==> src/rtl/kronos_types.sv <==
// Shared execute-side types: per-operand hazard flags from the HCU and the
// operand-staging FSM states.
package kronos_types;

   typedef struct packed {
      logic op_hazard;
      logic op4;
      logic op3;
      logic op2;
      logic op1;
   } hazardEX_t;

   typedef enum logic [1:0] {
      EMPTY = 2'd0,
      WAIT  = 2'd1,
      FULL  = 2'd2
   } opstage_state_e;

endpackage

==> src/rtl/kronos_opfwd_mux.sv <==
// Per-operand forward selector: flagged operand takes the writeback result when it is valid.
// Purely combinational, no backpressure.
module kronos_opfwd_mux #(
   parameter int XLEN = 32
) (
   input  logic [XLEN-1:0] i_op,
   input  logic            i_flag,
   input  logic            i_fwd_vld,
   input  logic [XLEN-1:0] i_fwd_data,
   output logic [XLEN-1:0] o_op
);

   assign o_op = (i_flag && i_fwd_vld) ? i_fwd_data : i_op;

endmodule

==> src/rtl/kronos_ex_opstage.sv <==
// Execute operand staging: holds a hazarded instruction until the writeback forward arrives.
// Latency 1 cycle accept->o_vld (plus WAIT cycles); d_rdy follows o_rdy combinationally when FULL.
module kronos_ex_opstage
   import kronos_types::*;
#(
   parameter int XLEN    = 32,
   parameter int STALL_W = 8
) (
   input  logic               clk,
   input  logic               rst,
   input  logic               d_vld,
   output logic               d_rdy,
   input  logic [XLEN-1:0]    d_op1,
   input  logic [XLEN-1:0]    d_op2,
   input  logic [XLEN-1:0]    d_op3,
   input  logic [XLEN-1:0]    d_op4,
   input  hazardEX_t          d_hazard,
   input  logic               fwd_vld,
   input  logic [XLEN-1:0]    fwd_data,
   output logic               o_vld,
   input  logic               o_rdy,
   output logic [XLEN-1:0]    o_op1,
   output logic [XLEN-1:0]    o_op2,
   output logic [XLEN-1:0]    o_op3,
   output logic [XLEN-1:0]    o_op4,
   output logic [STALL_W-1:0] stall_cnt
);

   opstage_state_e     r_state;
   opstage_state_e     w_state_nxt;
   logic [XLEN-1:0]    r_op [4];
   hazardEX_t          r_haz;
   logic [STALL_W-1:0] r_stall_cnt;

   logic               w_accept;
   logic               w_cap_wait;
   logic               w_fwd_en;
   logic [XLEN-1:0]    w_src_op [4];
   logic [3:0]         w_src_flag;
   logic [XLEN-1:0]    w_res_op [4];

   assign w_accept   = d_vld && d_rdy;
   // A captured hazard with no same-cycle forward has to park in WAIT.
   assign w_cap_wait = d_hazard.op_hazard && !fwd_vld;
   assign w_fwd_en   = w_accept ? (fwd_vld && d_hazard.op_hazard)
                                : (fwd_vld && r_state == WAIT);

   assign w_src_op[0] = w_accept ? d_op1 : r_op[0];
   assign w_src_op[1] = w_accept ? d_op2 : r_op[1];
   assign w_src_op[2] = w_accept ? d_op3 : r_op[2];
   assign w_src_op[3] = w_accept ? d_op4 : r_op[3];
   assign w_src_flag  = w_accept ? {d_hazard.op4, d_hazard.op3, d_hazard.op2, d_hazard.op1}
                                 : {r_haz.op4, r_haz.op3, r_haz.op2, r_haz.op1};

   for (genvar g = 0; g < 4; g++) begin : g_fwd
      kronos_opfwd_mux #(.XLEN(XLEN)) u_mux (
         .i_op       (w_src_op[g]),
         .i_flag     (w_src_flag[g]),
         .i_fwd_vld  (w_fwd_en),
         .i_fwd_data (fwd_data),
         .o_op       (w_res_op[g])
      );
   end

   always_ff @(posedge clk) begin
      if (rst) begin
         r_state     <= EMPTY;
         r_haz       <= '0;
         r_stall_cnt <= '0;
         for (int i = 0; i < 4; i++) r_op[i] <= '0;
      end else begin
         r_state <= w_state_nxt;
         if (w_accept || r_state == WAIT) begin
            for (int i = 0; i < 4; i++) r_op[i] <= w_res_op[i];
         end
         if (w_accept) begin
            r_haz <= w_cap_wait ? d_hazard : '0;
         end else if (r_state == WAIT && fwd_vld) begin
            r_haz <= '0;
         end
         if (r_state == WAIT && !fwd_vld && r_stall_cnt != '1) begin
            r_stall_cnt <= r_stall_cnt + 1'b1;
         end
      end
   end

   always_comb begin
      w_state_nxt = r_state;
      case (r_state)
         EMPTY: if (w_accept) w_state_nxt = w_cap_wait ? WAIT : FULL;
         WAIT:  if (fwd_vld) w_state_nxt = FULL;
         FULL: begin
            if (w_accept)   w_state_nxt = w_cap_wait ? WAIT : FULL;
            else if (o_rdy) w_state_nxt = EMPTY;
         end
         default: w_state_nxt = EMPTY;
      endcase
   end

   always_comb begin
      o_vld = (r_state == FULL);
      d_rdy = !rst && (r_state == EMPTY || (r_state == FULL && o_rdy));
   end

   assign o_op1     = r_op[0];
   assign o_op2     = r_op[1];
   assign o_op3     = r_op[2];
   assign o_op4     = r_op[3];
   assign stall_cnt = r_stall_cnt;

endmodule
==> config.mk <==
export PLATFORM = asap7
export DESIGN_NAME = kronos_ex_opstage
export DESIGN_NICKNAME = d
export VERILOG_FILES = /design/src/rtl/kronos_types.sv /design/src/rtl/kronos_opfwd_mux.sv /design/src/rtl/kronos_ex_opstage.sv
export SDC_FILE = /design/constraint.sdc
export NUM_CORES = 1
export LEC_CHECK = 0
export BUFFER_PORTS_ARGS = -buffer_cell BUFx2_ASAP7_75t_R
export CORE_MARGIN = 1
export CORE_UTILIZATION = 55
export CORNER = TC
export DETAILED_ROUTE_END_ITERATION = 16
export MAX_ROUTING_LAYER = M5
export PLACE_DENSITY = 0.95
export SETUP_SLACK_MARGIN = 50.0
export SLEW_MARGIN = 5
export SYNTH_ARGS = -nofsm -noshare
export SYNTH_HDL_FRONTEND = slang
export SYNTH_SLANG_ARGS = --single-unit
==> constraint.sdc <==
# times in ps, capacitances in fF
create_clock -name clk -period 620 [get_ports clk]
set_input_delay 62 -clock clk [delete_from_list [all_inputs] [get_ports clk]]
set_output_delay 62 -clock clk [all_outputs]
set_load 1 [all_outputs]
# Yosys cells after proc, flatten, opt, wreduce, memory -nomap -nowiden
# Memories as Yosys holds them, arrays and structs flattened.
# Index checks and enable logic that the tools add are counted.
dict set report word_totals {
  reg_bits 14
  n_memories 1
  mem_bits_rw 128
}
dict set report op_classes {
  eq_ne 6
  bitwise 4
  addsub 1
  mux 28
  reduce_logical 19
}
# name words width rd rd_clocked_by_memory_dff write_ports line_no
set mem_list {}
lappend mem_list {r_op 4 32 4 0 4 kronos_ex_opstage.sv:31} ;# logic [XLEN-1:0] r_op [4];
# operator n
set ops {}
lappend ops {{$mux W32} 12}
lappend ops {{$mux W4} 4}
lappend ops {{$logic_and A1 B1 Y1} 12}
lappend ops {{$mux W2} 5}
lappend ops {{$add A8 B1 Y8 const B} 1}
lappend ops {{$ne A8 B8 Y1 const B} 1}
lappend ops {{$mux W1} 6}
lappend ops {{$pmux W2 S3} 1}
lappend ops {{$ne A2 B2 Y1 const B} 2}
lappend ops {{$or A1 B1 Y1} 4}
lappend ops {{$ne A3 B1 Y1 const B} 1}
lappend ops {{$reduce_and A3 Y1} 1}
lappend ops {{$eq A2 B1 Y1 const B} 1}
lappend ops {{$eq A2 B2 Y1 const B} 1}
lappend ops {{$logic_not A1 Y1} 2}
lappend ops {{$logic_not A2 Y1} 1}
lappend ops {{$logic_or A1 B1 Y1} 2}
lappend ops {{$reduce_bool A2 Y1} 1}

# Longest topological paths before layout
dict set report depth {
  word_depth 10
  ltp_mapped 8
  ltp_nobuf 5
}

# Hierarchy
# From an unflattened synthesis, not the netlist that was laid out.
dict set report unflattened {
  hier_cells 1086
  hier_area_um2 128.610
}
# mod seq_area_each_um2 n_inst cells_each area_each_um2
set by_module_without_submodules {}
lappend by_module_without_submodules {kronos_ex_opstage 41.407 1 790 100.383}
lappend by_module_without_submodules {kronos_opfwd_mux 0.000 4 74 7.057}

# Worst setup path after synthesis
# No wires, ideal clock.
dict set report synth_path {
  path_type {register -> register}
  from {reg r_state[1]}
  to {mem r_op[3][4] (netlist: r_op[0][100])}
  arrival_ps 260.1
  period_less_slack_ps 280.4
  required_ps 599.7
  setup_ps 20.3
  path_buffers 1
  path_stages_with_launch 7
  path_slack_ps 339.6
  cell_sequence {DFFHQNx1 -> OAI21x1 -> OR5x2 -> NAND2x2 -> BUFx6f -> AO21x1 -> AO32x2}
}
# item line_no
set synth_lines {}
lappend synth_lines {{from (decl)} kronos_ex_opstage.sv:29} ;# opstage_state_e r_state;
lappend synth_lines {{from (signal assigned)} kronos_ex_opstage.sv:72} ;# r_state <= w_state_nxt;
lappend synth_lines {{to (decl)} kronos_ex_opstage.sv:31}

==> impl_metrics.py <==
metrics = {
    "route": {
        "vias": 9267,
        "routed_wl_mm": 2.910,
        "ant_nets": 0,
        "drc": 0,
        "vias_per_cell": 7.827,
        "first_pass_iters": 4,
        "drtIter0Drc": 280,
        "wl_per_cell_microns": 2.458,
    },
    "sta": {
        "worst_pin_slew_ps": 206.8,
        "setup_violations": 0,
        "period_share_pct": 69.28,
        "maxSlewHeadroom_pct": 35.38,
        "clock_skew_ps": 5.489,
        "fin_crit_ps": 429.5,
        "finalHoldViolations": 0,
        "rsz0062_at_grt": "no",
        "final.setup.worst_slack_ps": 190.5,
        "drv_slew": 0,
        "fmax_mhz": 2328,
        "tns_ps": 0,
    },
    "placement": {
        "portBuffers": 307,
        "placed_area_sq_um": 119.7,
        "gp_congestion": 0.6145,
        "dp_slack_ps": 199.2,
        "hpwl_mm": 2.090,
    },
    "worst_setup_path": {
        "critPathLaunchType": "register",
        "r2r_setup_slack_ps": 190,
        "cp.required_ps": 689,
        "r2r_cells": 5,
        "r2r-start": "r_state[0]$_SDFFE_PP0P_",
        "crit_type": "reg2reg",
        "cp_max_fo": 33,
        "arrival_ps": 498,
        "reg2reg_to": "r_op[0][52]$_SDFFCE_PN0P_",
        "end_kind": "register",
    },
    "logic_synthesis": {
        "syn_inst": 818,
        "synthFlopType": "DFFHQNx1",
        "ys_ff_latch": 142,
        "synth_cell_type_count": 28,
        "synth_comb_area_leader": "compound AO/OA/AOI/OAI gates",
        "yosysWarnings": 1,
        "synthXorXnorAreaFrac_pct": 0.3129,
        "synth-compound-area-share_pct": 29.21,
        "syn_area_per_cell_sq_um": 0.1253,
        "synth.cell_area_sq_um": 102.5,
        "synthArstFlopShare_pct": 0,
        "synthAdderAreaFrac_pct": 0,
        "synth_nets": 988,
        "seq_area_frac_synth_pct": 40.39,
        "synth-simple-area-share_pct": 15.33,
    },
    "run": {
        "cap_violations": 0,
    },
    "floorplanning": {
        "boundaryPins": 308,
        "die_y_microns": 15.65,
        "core_sq_um": 183.7,
        "initial_core_util_pct": 55.81,
        "die_area_sq_um": 245.0,
        "die_x_microns": 15.65,
        "fp-row-count": 50,
    },
    "pwr": {
        "total_power_mw": 0.7147,
        "p_leak_nw": 118.8,
        "vdd_ir_drop_max_uv": 2116,
        "powerDensity_mw_per_mm2": 5638,
    },
    "min_path": {
        "hold_end": "stall_cnt[7]$_SDFFE_PP0P_",
        "worstHoldStart": "rst",
        "hp-class": "in2reg",
        "whs_path_depth": 2,
    },
    "cells_and_area": {
        "multi_input_area_sq_um": 45.99,
        "register_area_sq_um": 41.41,
        "fin_nets": 1241,
        "drive_above_1_share_pct": 45.76,
        "num_antenna_cells": 0,
        "area_growth_pct": 23.65,
        "fillCellCount": 876,
        "post-route-util_pct": 69.01,
        "final_cell_mix": "307 x BUFx2, 146 x INVx1, 142 x DFFHQNx1",
        "fin_area_sq_um": 126.8,
        "final_common_cell": "BUFx2",
    },
    "clock_tree": {
        "cts_tree": "done",
        "cts_setup_buffers": 0,
        "clock_sinks": 142,
        "clk_pin_slew_worst_paths_ps": 16,
        "root_buffer": "BUFx4",
        "cts_buffers": 17,
        "clock_latency_ps": 83,
        "h-tree-depth": 4,
        "cts_resized": 0,
        "ctsHoldBuffers": 0,
        "clk_path_buf_depth": 2,
    },
    "status": {
        "status": "finished, final reports clean",
    },
    "grt": {
        "grt_pass1_wl_mm": 4.363,
        "grt.total_usage_pct": 18.20,
        "grt_max_degree": 65,
        "grt_pass1_vias": 8382,
        "grt.overflow.total": 0,
    },
}
[area by class of cell]
| class | instances | area share [%] |
|---|---|---|
| multi-input combinational | 446 | 36.27 |
| sequential | 142 | 32.66 |
| timing repair buffer | 316 | 18.55 |
| inverter | 148 | 5.129 |
| clock buffer | 25 | 4.428 |
| tap | 100 | 2.300 |
| clock inverter | 7 | 0.6555 |
[critical path, stage by stage, from the launching register on]
cell,delay [ps]
DFFHQNx1,84
OAI21x1,40
OR5x2,115
NAND2x2,96
AO21x1,36
AO32x2,28
[how the worst max path moves through the flow]
| stage | start | to | slack (ps) |
|---|---|---|---|
| finish | r_state[0]$_SDFFE_PP0P_ | r_op[0][52]$_SDFFCE_PN0P_ | 190 |
| global route | r_state[0]$_SDFFE_PP0P_ | r_op[0][76]$_SDFFCE_PN0P_ | 178 |
| CTS | r_state[0]$_SDFFE_PP0P_ | r_op[0][80]$_SDFFCE_PN0P_ | 199 |
| detailed placement | r_state[0]$_SDFFE_PP0P_ | r_op[0][80]$_SDFFCE_PN0P_ | 199 |
| global placement | r_state[0]$_SDFFE_PP0P_ | r_op[0][83]$_SDFFCE_PN0P_ | 203 |
| floorplan | r_state[1]$_SDFFE_PP0P_ | r_op[0][100]$_SDFFCE_PN0P_ | 340 |
[Yosys cell counts (3+ instances only)]
master / number / area share, %
AND2x2: 8 / 0.68
OR3x1: 4 / 0.34
AO21x1: 129 / 11
OR4x1: 4 / 0.40
BUFx6f: 32 / 4.6
BUFx4f: 3 / 0.34
OAI21x1: 5 / 0.57
OR5x2: 4 / 0.51
AOI21x1: 5 / 0.57
DFFHQNx1: 142 / 40
BUFx2: 34 / 2.4
AO32x2: 120 / 15
NAND2x2: 6 / 0.85
AO32x1: 13 / 1.5
AND3x1: 133 / 11
INVx1: 146 / 6.2
BUFx3: 13 / 1.1
[registers in the layout (all words and copies together), names as in the netlist]
register,cells
r_op,128
r_state,2
stall_cnt,8
r_haz,4
[logic make-up (layout without fill, tap and decap cells)]
kind of cell	count (synthesis)	in the layout
XOR/XNOR	2	2
buffers and inverters	230	496
flip-flops	142	142
AND/OR/NAND/NOR	170	170
AO/OA/AOI/OAI	274	274
[routing by layer]
metal	global-route usage, %	part of all wire, %	wire length (microns)	up-vias
M1	-	-	-	3453
M5	4.603	5.7	167	0
M2	30.81	32	926	4752
M4	6.649	17	483	181
M6	-	0	0	0
M7	-	0	0	-
M3	26.54	46	1332	881
[per-stage QoR]
stage	hold slack [ps]	instances
2_1_floorplan	54.34	818
3_3_place_gp	57.16	1149
3_5_place_dp	57.44	1149
4_1_cts	6.145	1181
5_1_grt	3.883	1184
6_report	7.434	1184
[power breakdown]
part	internal [mW]	total (mW)	switching, mW
clock	0.196	0.312	0.115
sequential	0.291	0.295	0.00417
combinational	0.0600	0.108	0.0476
total	0.547	0.715	0.167
(Power assumes the default switching activity.)
